File: src/rtl/div_pkg.sv
// Shared widths and FSM state encoding for the sequential restoring divider.
package div_pkg;
    localparam int DIVIDEND_W_DEF = 6;
    localparam int DIVISOR_W_DEF  = 3;

    typedef enum logic [1:0] {
        IDLE = 2'd0,
        RUN  = 2'd1,
        DONE = 2'd2
    } div_state_e;
endpackage

File: src/rtl/div_step.sv
// One combinational restoring-division step: shift in the next dividend bit,
// trial-subtract the divisor, keep the difference only when it did not borrow.
module div_step #(
    parameter int DIVISOR_W = 3
) (
    input  logic [DIVISOR_W-1:0] prem_in,
    input  logic                 next_bit,
    input  logic [DIVISOR_W-1:0] divisor,
    output logic                 q_bit,
    output logic [DIVISOR_W:0]   prem_out
);
    logic [DIVISOR_W:0]   shifted;
    logic [DIVISOR_W+1:0] trial;

    assign shifted  = {prem_in, next_bit};
    assign trial    = {1'b0, shifted} - {2'b00, divisor};
    assign q_bit    = ~trial[DIVISOR_W+1];
    assign prem_out = q_bit ? trial[DIVISOR_W:0] : shifted;
endmodule

File: src/rtl/seq_divider.sv
// Sequential unsigned divider: one restoring step per cycle, MSB first,
// with a valid/ready result hand-off and divide-by-zero flagging.
module seq_divider
    import div_pkg::*;
#(
    parameter int DIVIDEND_W = DIVIDEND_W_DEF,
    parameter int DIVISOR_W  = DIVISOR_W_DEF
) (
    input  logic                  clk,
    input  logic                  rst_n,
    input  logic                  start,
    input  logic [DIVIDEND_W-1:0] dividend,
    input  logic [DIVISOR_W-1:0]  divisor,
    output logic                  in_ready,
    output logic [DIVIDEND_W-1:0] quotient,
    output logic [DIVISOR_W-1:0]  remainder,
    output logic                  div_by_zero,
    output logic                  out_valid,
    input  logic                  out_ready
);
    localparam int              CNT_W     = $clog2(DIVIDEND_W + 1);
    localparam logic [CNT_W-1:0] LAST_STEP = CNT_W'(DIVIDEND_W - 1);

    div_state_e state, state_nxt;

    logic [CNT_W-1:0]      step_cnt;
    logic [DIVIDEND_W-1:0] dvd_sh;   // dividend bits shift out the top, quotient bits in the bottom
    logic [DIVISOR_W-1:0]  dvs_q;
    logic [DIVISOR_W-1:0]  prem;
    logic                  q_bit;
    logic [DIVISOR_W:0]    step_rem;
    logic [DIVIDEND_W-1:0] quo_nxt;
    logic                  accept, xfer, last_step;
    logic                  unused_prem_msb;

    assign in_ready  = (state == IDLE);
    assign accept    = start && (state == IDLE);
    assign xfer      = out_valid && out_ready;
    assign last_step = (step_cnt == LAST_STEP);
    assign quo_nxt   = {dvd_sh[DIVIDEND_W-2:0], q_bit};

    // A restored remainder is always below the divisor, so its top bit is zero.
    assign unused_prem_msb = step_rem[DIVISOR_W];

    div_step #(.DIVISOR_W(DIVISOR_W)) u_step (
        .prem_in  (prem),
        .next_bit (dvd_sh[DIVIDEND_W-1]),
        .divisor  (dvs_q),
        .q_bit    (q_bit),
        .prem_out (step_rem)
    );

    always_ff @(posedge clk) begin
        if (!rst_n) state <= IDLE;
        else        state <= state_nxt;
    end

    always_comb begin
        state_nxt = state;
        case (state)
            IDLE:    if (accept) state_nxt = (divisor == '0) ? DONE : RUN;
            RUN:     if (last_step) state_nxt = DONE;
            DONE:    if (xfer) state_nxt = IDLE;
            default: state_nxt = IDLE;
        endcase
    end

    always_ff @(posedge clk) begin
        if (!rst_n) begin
            step_cnt    <= '0;
            dvd_sh      <= '0;
            dvs_q       <= '0;
            prem        <= '0;
            quotient    <= '0;
            remainder   <= '0;
            div_by_zero <= 1'b0;
            out_valid   <= 1'b0;
        end else begin
            case (state)
                IDLE: begin
                    if (accept) begin
                        dvd_sh   <= dividend;
                        dvs_q    <= divisor;
                        prem     <= '0;
                        step_cnt <= '0;
                        if (divisor == '0) begin
                            quotient    <= '1;
                            remainder   <= '0;
                            div_by_zero <= 1'b1;
                        end
                    end
                end
                RUN: begin
                    dvd_sh   <= quo_nxt;
                    prem     <= step_rem[DIVISOR_W-1:0];
                    step_cnt <= step_cnt + CNT_W'(1);
                    if (last_step) begin
                        quotient    <= quo_nxt;
                        remainder   <= step_rem[DIVISOR_W-1:0];
                        div_by_zero <= 1'b0;
                    end
                end
                default: ;
            endcase
            out_valid <= (state_nxt == DONE);
        end
    end
endmodule

File: config.mk
export PLATFORM = ihp-sg13g2
export DESIGN_NAME = seq_divider
export DESIGN_NICKNAME = d
export VERILOG_FILES = /design/src/rtl/div_pkg.sv /design/src/rtl/div_step.sv /design/src/rtl/seq_divider.sv
export SDC_FILE = /design/constraint.sdc
export NUM_CORES = 1
export LEC_CHECK = 0
export BUFFER_PORTS_ARGS = -buffer_cell sg13g2_buf_2
export CAP_MARGIN = 10
export CORE_MARGIN = 20
export CORE_UTILIZATION = 25
export CTS_BUF_LIST = sg13g2_buf_4
export CTS_CLUSTER_DIAMETER = 50
export DETAILED_ROUTE_END_ITERATION = 8
export MAX_ROUTING_LAYER = Metal4
export PLACE_DENSITY = 0.45
export SLEW_MARGIN = 20
export SYNTH_ARGS = -nofsm -noshare
export SYNTH_HDL_FRONTEND = slang
export SYNTH_SLANG_ARGS = --single-unit
File: constraint.sdc
create_clock -name clk -period 1.2 [get_ports clk]
set_input_delay 0.18 -clock clk [delete_from_list [all_inputs] [get_ports clk]]
set_output_delay 0.18 -clock clk [all_outputs]
set_load 0.05 [all_outputs]
==> After elaboration in Yosys (flattened, before gate mapping) <==
Index checks and enable logic that the tools add are counted.
{ "op_classes": {"n_mux": 23, "bitwise": 1, "n_addsub": 2, "n_eq_ne": 7, "n_reduce_logical": 8} }
{ "op_table": {"columns": ["cell", "count"], "rows": [
  ["$mux 6", 4],
  ["$pmux 6 s2", 2],
  ["$pmux 3 s2", 3],
  ["$mux 3", 5],
  ["$mux 2", 4],
  ["$pmux 2 s3", 1],
  ["$sub 4x3->5", 1],
  ["$eq 2x2->1 const B", 2],
  ["$ne 2x1->1 const B", 2],
  ["$reduce_and 2->1", 2],
  ["$reduce_and 4->1", 1],
  ["$add 3x1->3 const B", 1],
  ["$eq 3x3->1 const B", 1],
  ["$logic_not 3->1", 1],
  ["$mux 1", 3],
  ["$eq 2x1->1 const B", 1],
  ["$logic_and 1x1->1", 2],
  ["$logic_not 2->1", 1],
  ["$ne 2x2->1 const B", 1],
  ["$pmux 1 s2", 1],
  ["$reduce_bool 2->1", 1],
  ["$not 1->1", 1]
]} }
{ "totals": {"out_inout_bits": 12, "reg_bits": 28, "word_cells": 50, "in_bits": 13} }

==> Depth between registers and ports, before layout <==
Gate-level depths: netlist of the first run.
{ "logic_depth": {"depth_word": 5, "mapped_depth": 6} }

==> Cells and area by module <==
From an unflattened synthesis of the first run, not the netlist that was laid out.
{ "unflattened": {"hier_cells": 167, "area_unflattened_um2": 2618.0} }
{ "by_module_without_submodules": {"columns": ["mod", "area_per_inst_um2", "cells_each", "instances"], "rows": [
  ["seq_divider", 2318.7, 135, 1],
  ["div_step", 299.4, 32, 1]
]} }

==> Least setup slack after synthesis of the first run <==
OpenSTA, ideal clock, no wires.
{ "synth_timing": {"path_kind": "reg2reg", "start": "reg state[1]", "end": "reg quotient[0]", "path_stages_with_launch": 7, "arrival_ps": 1124, "path_slack_ps": -50, "cell_sequence": "dfrbpq_1 > nor2_2 > nand3_1 > nor2b_1 > buf_4 > or2_1 > a21oi_1"} }
{ "synth_between": {"elab_chain_len": 4, "elab_cells_between_ends": 9, "cone_classes": "4 x eq/ne; 1 x mux; 4 x reduce/logical"} }
{ "synth_rtl": {"columns": ["item", "line", "source"], "rows": [
  ["start: declaration", "seq_divider.sv:24", "div_state_e state, state_nxt;"],
  ["start signal: assignment", "seq_divider.sv:55", "else state <= state_nxt;"],
  ["$logic_not 2->1 *", null, null],
  ["net in_ready", "seq_divider.sv:14", "output logic in_ready,"],
  ["$logic_and 1x1->1", "seq_divider.sv:37", "assign accept = start && (state == IDLE);"],
  ["$ne 2x1->1 (no line)", null, null],
  ["$reduce_and 4->1 (no line)", null, null],
  ["end signal: assignment", "seq_divider.sv:98", "quotient <= quo_nxt;"],
  ["end: declaration", "seq_divider.sv:15", "output logic [DIVIDEND_W-1:0] quotient,"]
]} }
The timed path passes the listed nets; every way through them passes the cells marked *.
A chain may end at the register's enable or synchronous reset.

==> Worst setup path after layout of the first run <==
{ "layout_timing": {"start": "reg state[0]", "end": "reg quotient[3]"} }
{ "layout_between": {"elab_chain_len": 4, "elab_cells_between_ends": 9, "cone_classes": "4 x eq/ne; 1 x mux; 4 x reduce/logical"} }
{ "layout_rtl": {"columns": ["item", "line"], "rows": [
  ["$logic_not 2->1", "seq_divider.sv:37, seq_divider.sv:79"],
  ["$logic_and 1x1->1", "seq_divider.sv:37"],
  ["$ne 2x1->1 (no line)", null],
  ["$reduce_and 4->1 (no line)", null]
]} }
Parallel ways exist; a longest one is shown, timed or not.

==> results.txt, run 1 <==
Status = finished, final reports clean
Final cell count without fillers = 228
# H-tree levels = 2
Clock Pin Slew Worst Setup and Hold Paths = 0.06 ns
Metal2 GRT Util = 0.09199
Setup-failing EPs final = 0
Max_cap viols = 0
P&R area growth vs syn = 22.94%
Sequential-to-total area share from yosys stat = 0.5260
Max-fanout violation count = 0
Peak supply drop = 4.093 mV
Worst path arrival time = 1.13 ns
Final Hold Fails = 0
Antenna cell count = 0
Iter 0 DRT Violations = 69
Metal3 Track Usage GR = 0.06084
Post-DP Area = 2990 um2
Die width = 140.3 um
Clock share of power = 0.200
Dominant cell type by area after synthesis = dfrbpq_1
Grt ovf = 0
RSZ-0062 raised after global routing = no
DRT Wirelength = 5.006 mm
Largest net degree at the start of global routing = 9
TAP cells = 0
Crit-path slowest cell = dfrbpq_1
Post-DP HPWL = 3.988 mm
Yosys top cell area share = 0.5260
Area of the multi-input gates = 1125 um2
Rows = 25
Residual DRC = 0
Worst min path class = in -> reg
Slew margin rel. = 0.9222
Flop pwr share = 0.700
Yosys warning total = 1
Worst slew pin tran = 0.1952 ns
P_leak = 0.3980 uW
Metal4 Use GR = 0
Global routing's busiest layer = Metal2
Design area = 3092 um2
Post-route total power = 1833 uW
CTS tree = built
Skew final = 0.007999 ns
Power Dens Cells = 592.9 nW/um2
Final TNS setup = 0 ns
Die area = 19680 um2
Max Freq = 0.9431 GHz
CTS Buffer Depth = 2
DR vias/cell = 5.382
CP Launch Type = flip-flop
Post-synthesis cell type count = 25
HP Start = divisor[1]
Final worst path period need = 1.060 ns
Routed via count = 1227
FF-to-FF Start = state[0]$_SDFF_PN0_
Die Y = 140.3 um
Final worst slack = 0.1396 ns
Drt pass-1 iters = 4
Switch Pwr = 342.0 uW
Crit Path Class = reg -> reg
Proportion of layout cells with a drive suffix above 1 = 0.1623
Crit-path max cell delay = 0.25 ns
Pre-CTS setup slack = 0.07903 ns
CTS Buf Count = 5
Sw Share = 0.1866
Clock net sink count = 27
Crit path capture type = flip-flop
#FFs+latches synth = 27
Period utilization = 0.8836
Gate Count Post-Synth = 160
Worst-Skew Late Latency = 0.20 ns
Wire per inst = 21.96 um
Post-Syn Area = 2515 um2
Crit-path max FO = 7
Filler cells = 668
Detail Route Antenna Nets = 0
Combinational share of power = 0.100
Vias in the first global route = 1329
Core area = 9435 um2
Initial Util = 0.2665
Initial antenna violation count = 0
First-pass GRT wire length = 8.064 mm
Gpl congestion = 0.6017
IO Pins = 25
IO buf count = 24
Int Power = 1491 uW
Crit-path cells = nand2b_1 -> nor2_2 -> nand2b_2 -> o21ai_1 -> a21oi_1
CP Launch Point = state[0]$_SDFF_PN0_
Total Nets Final = 240
Placed Cells incl. Taps = 220
Root buf cell = buf_4
Slew Limit Fails = 0
Sequential Area = 1325 um2
Dominant cells by area after synthesis = dfrbpq_1 (53%), a21oi_1 (8.7%), nand2_1 (6.3%)
Crit path required time = 1.27 ns
Tot GR Track Use = 0.05190
Synth Area per Inst = 15.72 um2
[critical path, delay by kind of cell (launching register included)]
kind / cells / cell delay (ns)
simple gates: 3 / 0.51
flops: 1 / 0.25
compound gates: 2 / 0.17
[power by group through the flow]
stage                     registers, uW  clock network [uW]  logic (uW)
after floorplan                    1310                   0         104
after global placement             1300                   0         183
after detailed placement           1300                   0         183
after CTS                          1280                 387         184
after global routing               1280                 416         208
final                              1280                 367         183
[what timing repair did]
action	in CTS	in global routing
hold buffers	0	0
gates resized for setup	0	3
setup endpoints to repair	0	5
setup buffers	0	0
[flip-flops by register name, summed over array words and instances, names as in the netlist]
register     flops
prem             3
state            2
step_cnt         3
remainder        3
dvd_sh           6
quotient         6
div_by_zero      1
dvs_q            3
[final cells by class]
class	instances	area share
Clock inverter	3	0.005282
Timing Repair Buffer	40	0.1086
Sequential cell	27	0.4284
Tie cell	27	0.06338
Multi-Input combinational cell	122	0.3638
Clock buffer	5	0.02347
Inverter	4	0.007042
[final timing paths]
| kind | endpoint | slack (ns) | cells after the start |
|---|---|---|---|
| max reg2reg | quotient[3]$_SDFFE_PN0P_ | 0.14 | 5 |
| max | quotient[3]$_SDFFE_PN0P_ | 0.14 | 5 |
| min reg2reg | quotient[0]$_SDFFE_PN0P_ | 0.30 | 2 |
| min | dvs_q[1]$_SDFFE_PN0P_ | 0.16 | 3 |
[placed cells by master, fill, tap and decap left out, types with 5 or more instances in the layout]
cell      synthesis  final
nor2_1           13     13
nand3_1          11     11
nand2_1          22     22
inv_1             4      7
dfrbpq_1         27     26
a21oi_1          24     24
buf_1             5     15
buf_4             1      5
o21ai_1          13     13
buf_2             0     25
tiehi             1     27
nand2b_1         10      9
[cell usage after synthesis]
master    count
buf_1         5
inv_1         4
nand4_1       2
a221oi_1      2
nor3_1        4
xnor2_1       1
nor2_2        2
nor2b_2       1
a22oi_1       2
dfrbpq_1     27
nor2_1       13
or2_1         3
nand3b_1      4
nand3_1      11
nand2b_1     10
o21ai_1      13
nand2_1      22
tiehi         1
buf_4         1
xor2_1        1
or4_1         1
mux2_1        1
a21oi_1      24
nor2b_1       4
and3_1        1
[through the flow]
stage | utilization | hold WS (ns)
finish | 0.3277 | 0.1585
global route | 0.3277 | 0.1586
CTS | 0.3263 | 0.1536
detailed placement | 0.3169 | 0.2860
global placement | 0.3169 | 0.2850
floorplan | - | 0.2705
[cells by family after synthesis]
logic type | after synthesis | share of synthesized area
DFF | 27 | 0.5260
AOI/OAI and AO/OA | 41 | 0.1537
other | 1 | 0.002886
and+or+nand+nor | 78 | 0.2698
buffers and inverters | 10 | 0.02886
xor gates and xnor gates | 2 | 0.01154
muxes | 1 | 0.007215
[routing by layer]
layer | up-vias | routed length [um]
Metal1 | 683 | -
Metal5 | - | 0
Metal2 | 534 | 2607
Metal3 | 10 | 2334
Metal4 | 0 | 63
(Power assumes the default switching activity.)
==> run 2, diff against run 1 <==
clock period = 1.1 ns   (was 1.2 ns; I/O delays follow)
==> results.txt, run 2 (synthesis gave the netlist of run 1 again) <==
Status = finished, final reports clean
Max_cap viols = 0 (unchanged)
CTS Buffer Depth = 2 (unchanged)
Die width = 140.3 um (unchanged)
Slew margin rel. = 0.9185 (-0.003677)
Crit-path slowest cell = dfrbpq_1
Routed via count = 1249 (+1.8%)
Regs by FF count = dvd_sh x6, quotient x6
Proportion of layout cells with a drive suffix above 1 = 0.1681 (+0.005823)
IO Pins = 25 (unchanged)
Crit-path max cell delay = 0.22 ns (-0.03 ns)
DR vias/cell = 5.384 (about the same)
# H-tree levels = 2 (unchanged)
Skew final = 0.007487 ns (-0.0005114 ns)
Tot GR Track Use = 0.05068 (-0.001217)
Crit Path Class = reg -> reg
P_leak = 0.3990 uW (+0.25%)
Worst path arrival time = 1.12 ns (about the same)
Clock Pin Slew Worst Setup and Hold Paths = 0.05 ns (about the same)
Core area = 9435 um2 (unchanged)
Power Dens Cells = 639.2 nW/um2 (+7.8%)
Post-CTS setup buffers = 0 (unchanged)
Crit path capture type = flip-flop
Commonest non-fill, non-tap cell in the layout = tiehi
Vias in the first global route = 1378 (+3.7%)
DRT Wirelength = 5.103 mm (+1.9%)
Worst slew pin tran = 0.2044 ns (+0.009220 ns)
Crit-path leading delay family = compound AO/OA/AOI/OAI gates
Final cell count without fillers = 232 (+1.8%)
TAP cells = 0 (unchanged)
Rows = 25 (unchanged)
Final worst path period need = 1.036 ns (-0.02473 ns)
P&R area growth vs syn = 24.24%
Setup-failing EPs final = 0 (unchanged)
Largest net degree at the start of global routing = 9 (unchanged)
Total Nets Final = 244 (+1.7%)
Placed Cells incl. Taps = 224 (+1.8%)
Crit-path cells = nand2b_1 -> a221oi_1 -> o21ai_1 -> or4_1 -> nand3_1
Antenna cell count = 0 (unchanged)
Die Y = 140.3 um (unchanged)
Iter 0 DRT Violations = 44 (-36%)
CTS tree = built
CTS Buf Count = 5 (unchanged)
Period utilization = 0.9415 (+0.05785)
Clock net sink count = 27 (unchanged)
Peak supply drop = 3.835 mV (-6.3%)
Max Freq = 0.9656 GHz (+2.4%)
Slew Limit Fails = 0 (unchanged)
CP Launch Type = flip-flop
Residual DRC = 0 (unchanged)
Gpl congestion = 0.6098 (+1.3%)
Final Hold Fails = 0 (unchanged)
Initial antenna violation count = 0 (unchanged)
Filler cells = 658 (-1.5%)
Initial Util = 0.2665 (unchanged)
Finished Core Util = 0.3312 (+0.003462)
Worst-Skew Late Latency = 0.20 ns (about the same)
Die area = 19680 um2 (unchanged)
Crit-path max FO = 4 (-3)
IO buf count = 24 (unchanged)
Detail Route Antenna Nets = 0 (unchanged)
Max-fanout violation count = 0 (unchanged)
Drt pass-1 iters = 4 (unchanged)
First-pass GRT wire length = 7.970 mm (-1.2%)
Commonest non-fill, non-tap cells in the layout = tiehi (27), buf_2 (26), dfrbpq_1 (25)
Crit path required time = 1.18 ns (-0.09 ns)
WP buf/inv = 0 (unchanged)
RSZ-0062 raised after global routing = no
Wire per inst = 22.00 um (+0.18%)
Post-DP HPWL = 4.119 mm (+3.3%)
Worst min path class = in -> reg
Root buf cell = buf_4
Grt ovf = 0 (unchanged)
==> run 2: cell count changes in the layout (fill, tap and decap cells not counted), sizes merged <==
cell / previous run / this run
buf: 45 / 49
==> run 2: layout make-up <==
type / instances / area, um2 / area share
repair buffers: 44 / 366.5 / 0.1173
tie cells: 27 / 196.0 / 0.06272
inverters: 4 / 21.77 / 0.006969
clock inverters: 3 / 16.33 / 0.005226
multi-input cells: 122 / 1125 / 0.3600
clock buffers: 5 / 72.58 / 0.02323
flip-flops and latches: 27 / 1326 / 0.4245
==> run 2: per-stage QoR <==
stage | setup TNS, ns | cell area (um2) | worst slack, ns | hold slack, ns | total power, uW
6_report | 0 | 3124 | 0.06438 | 0.1400 | 1997
5_1_grt | 0 | 3124 | 0.009790 | 0.1256 | 2075
4_1_cts | 0 | 3108 | 0.003060 | 0.1298 | 2022
3_5_place_dp | -0.01043 | 3019 | -0.01043 | 0.2854 | 1623
3_3_place_gp | 0 | 3019 | 0.01365 | 0.2846 | 1624
2_1_floorplan | -0.04327 | 2705 | -0.04029 | 0.2555 | 1542
==> run 2: worst min-delay path, stage by stage <==
cell	delay, ns
buf_2	0.06
nand3_1	0.03
a21oi_1	0.05
==> run 2: path summary, 6_finish.rpt <==
path         cells after the start                   endpoint                      start  slack (ns)
max reg2reg                      5       prem[0]$_SDFFE_PN0P_      dvs_q[1]$_SDFFE_PN0P_        0.06
min                              3      dvs_q[0]$_SDFFE_PN0P_                 divisor[0]        0.14
max                              5       prem[0]$_SDFFE_PN0P_      dvs_q[1]$_SDFFE_PN0P_        0.06
min reg2reg                      2  remainder[1]$_SDFFE_PN0P_  remainder[1]$_SDFFE_PN0P_        0.30
==> run 2: report_power, final <==
group	switching, uW	internal [uW]	total, uW
combinational	126	76.5	203
sequential	23.8	1380	1400
clock	216	177	394
==> run 2: repair_timing <==
action / in CTS / in global routing
hold buffers: 0 / 0
endpoints found under the setup margin: 0 / 12
gates resized for setup: 0 / 5
==> run 2: metal layers <==
layer	share of wire	global-route usage	wire length (um)
Metal3	0.50	0.06713	2572
Metal4	0.0020	0	10
Metal5	0	-	0
Metal2	0.49	0.07963	2520
==> run 3, diff against run 2 <==
SYNTH_HIERARCHICAL = 1   (was not set)
==> results.txt, run 3 <==
Routed via count = 1255 (+0.48%)
Crit path capture type = flip-flop
Slew margin rel. = 0.9196 (+0.001122)
Placed Cells incl. Taps = 224 (unchanged)
Crit-path max FO = 8 (+4)
Period utilization = 0.9070 (-0.03444)
Drt pass-1 iters = 4 (unchanged)
IO Pins = 25 (unchanged)
Routed wl Metal3 = 2.442 mm (-5.1%)
Post-Syn Area = 2611 um2 (+3.8%)
Clock Pin Slew Worst Setup and Hold Paths = 0.06 ns (about the same)
Total Nets Final = 245 (+0.41%)
Gate Count Post-Synth = 166 (+3.8%)
P&R area growth vs syn = 20.71%
Crit-path max cell delay = 0.24 ns (+0.02 ns)
Sequential Area = 1326 um2 (unchanged)
Final cell count without fillers = 233 (+0.43%)
Post-route total power = 2047 uW (+2.5%)
Residual DRC = 0 (unchanged)
Initial Util = 0.2611 (-0.005472)
Final worst path period need = 0.9977 ns (-0.03789 ns)
CTS Buf Count = 5 (unchanged)
Power Dens Cells = 649.4 nW/um2 (+1.6%)
Max_cap viols = 0 (unchanged)
Antenna cell count = 0 (unchanged)
CTS Buffer Depth = 2 (unchanged)
Crit-path slowest cell = dfrbpq_2
Clock net sink count = 27 (unchanged)
Post-DP HPWL = 4.141 mm (+0.53%)
Regs by FF count = dvd_sh x6, quotient x6
Crit-path leading delay family = simple AND/OR/NAND/NOR gates
Routed length on Metal2 = 2.832 mm (+12%)
First-pass GRT wire length = 8.402 mm (+5.4%)
Die Y = 142.2 um (+1.4%)
Crit Path Class = reg -> reg
Max-fanout violation count = 0 (unchanged)
Hold buffers post-CTS = 0 (unchanged)
Tot GR Track Use = 0.05256 (+0.001885)
Die area = 20220 um2 (+2.7%)
Gpl congestion = 0.5945 (-2.5%)
Crit-path cells = nand2b_2 -> or2_1 -> buf_1 -> nand2_1 -> o21ai_1
Synth Area per Inst = 15.73 um2 (about the same)
Wire per inst = 22.67 um (+3.1%)
IO buf count = 24 (unchanged)
Root buf cell = buf_4
Filler cells = 704 (+7.0%)
RSZ-0062 raised after global routing = no
Status = finished, final reports clean
Commonest non-fill, non-tap cell in the layout = tiehi
Vias in the first global route = 1409 (+2.2%)
Max Freq = 1.002 GHz (+3.8%)
Final TNS setup = 0 ns (unchanged)
DR vias/cell = 5.386 (about the same)
Largest net degree at the start of global routing = 9 (unchanged)
Skew final = 0.01337 ns (+0.005885 ns)
Crit path required time = 1.17 ns (about the same)
Worst-Skew Late Latency = 0.20 ns (about the same)
Final Hold Fails = 0 (unchanged)
CTS tree = built
CP Launch Type = flip-flop
Routed wl Metal4 = 7 um (-30%)
Worst path arrival time = 1.06 ns (-0.06 ns)
Setup-failing EPs final = 0 (unchanged)
Iter 0 DRT Violations = 45 (+2.3%)
Pre-CTS setup slack = 0.06635 ns (+0.07679 ns)
WP buf/inv = 1 (+1)
Initial antenna violation count = 0 (unchanged)
Peak supply drop = 3.363 mV (-12%)
Rows = 26 (+4.0%)
Die width = 142.2 um (+1.4%)
P_leak = 0.4309 uW (+8.0%)
Core area = 10000 um2 (+6.0%)
DRT Wirelength = 5.283 mm (+3.5%)
Worst min path class = in -> reg
Grt ovf = 0 (unchanged)
Yosys warning total = 4 (+3)
Commonest non-fill, non-tap cells in the layout = tiehi (27), dfrbpq_1 (25), buf_2 (24)
Proportion of layout cells with a drive suffix above 1 = 0.1717 (+0.003570)
Final worst slack = 0.1023 ns (+0.03789 ns)
Slew Limit Fails = 0 (unchanged)
# H-tree levels = 2 (unchanged)
Detail Route Antenna Nets = 0 (unchanged)
Area of the multi-input gates = 1149 um2 (+2.1%)
TAP cells = 0 (unchanged)
Worst slew pin tran = 0.2016 ns (-0.002814 ns)
run 3: final cells by class:
class,instances,area share
sequential,27,0.4208
timing repair buffer,42,0.1157
clock buffer,5,0.02303
inverter,5,0.008636
clock inverter,3,0.005181
multi-input combinational,124,0.3644
tie,27,0.06218
run 3: per-layer routing:
metal / GRT usage / up-vias / share of wire
Metal5: - / - / 0
Metal4: 0 / 0 / 0.0013
Metal3: 0.06328 / 2 / 0.46
Metal2: 0.09099 / 550 / 0.54
Metal1: - / 703 / -
run 3: what timing repair did:
| item | CTS | global route |
|---|---|---|
| resized for setup | 0 | 3 |
| setup endpoints to repair | 0 | 4 |
| setup buffers | 0 | 1 |
run 3: per-stage QoR:
stage | hold WS (ns) | utilization | cell area, um2
after floorplan | 0.2654 | - | 2811
after global placement | 0.2884 | 0.3030 | 3030
after detailed placement | 0.2910 | 0.3030 | 3030
after CTS | 0.1255 | 0.3119 | 3119
after global routing | 0.1286 | 0.3151 | 3152
final | 0.1397 | 0.3151 | 3152
run 3: where the power goes:
| part | internal (uW) | switching, uW | total [uW] |
|---|---|---|---|
| registers | 1380 | 25.3 | 1410 |
| clock network | 177 | 233 | 410 |
| logic | 92.5 | 138 | 230 |
run 3: worst paths after layout:
| kind | endpoint | slack (ns) | from | cells after the start |
|---|---|---|---|---|
| worst max-delay path | remainder[0]$_SDFFE_PN0P_ | 0.10 | state[1]$_SDFF_PN0_ | 5 |
| worst min-delay path | dvs_q[1]$_SDFFE_PN0P_ | 0.14 | divisor[1] | 3 |
| worst max register to register | remainder[0]$_SDFFE_PN0P_ | 0.10 | state[1]$_SDFF_PN0_ | 5 |
| worst min register to register | remainder[2]$_SDFFE_PN0P_ | 0.30 | remainder[2]$_SDFFE_PN0P_ | 2 |
run 3: tightest hold or removal path: stages:
cell and delay [ns]:
buf_2 0.06, nand3_1 0.04, a21oi_1 0.05
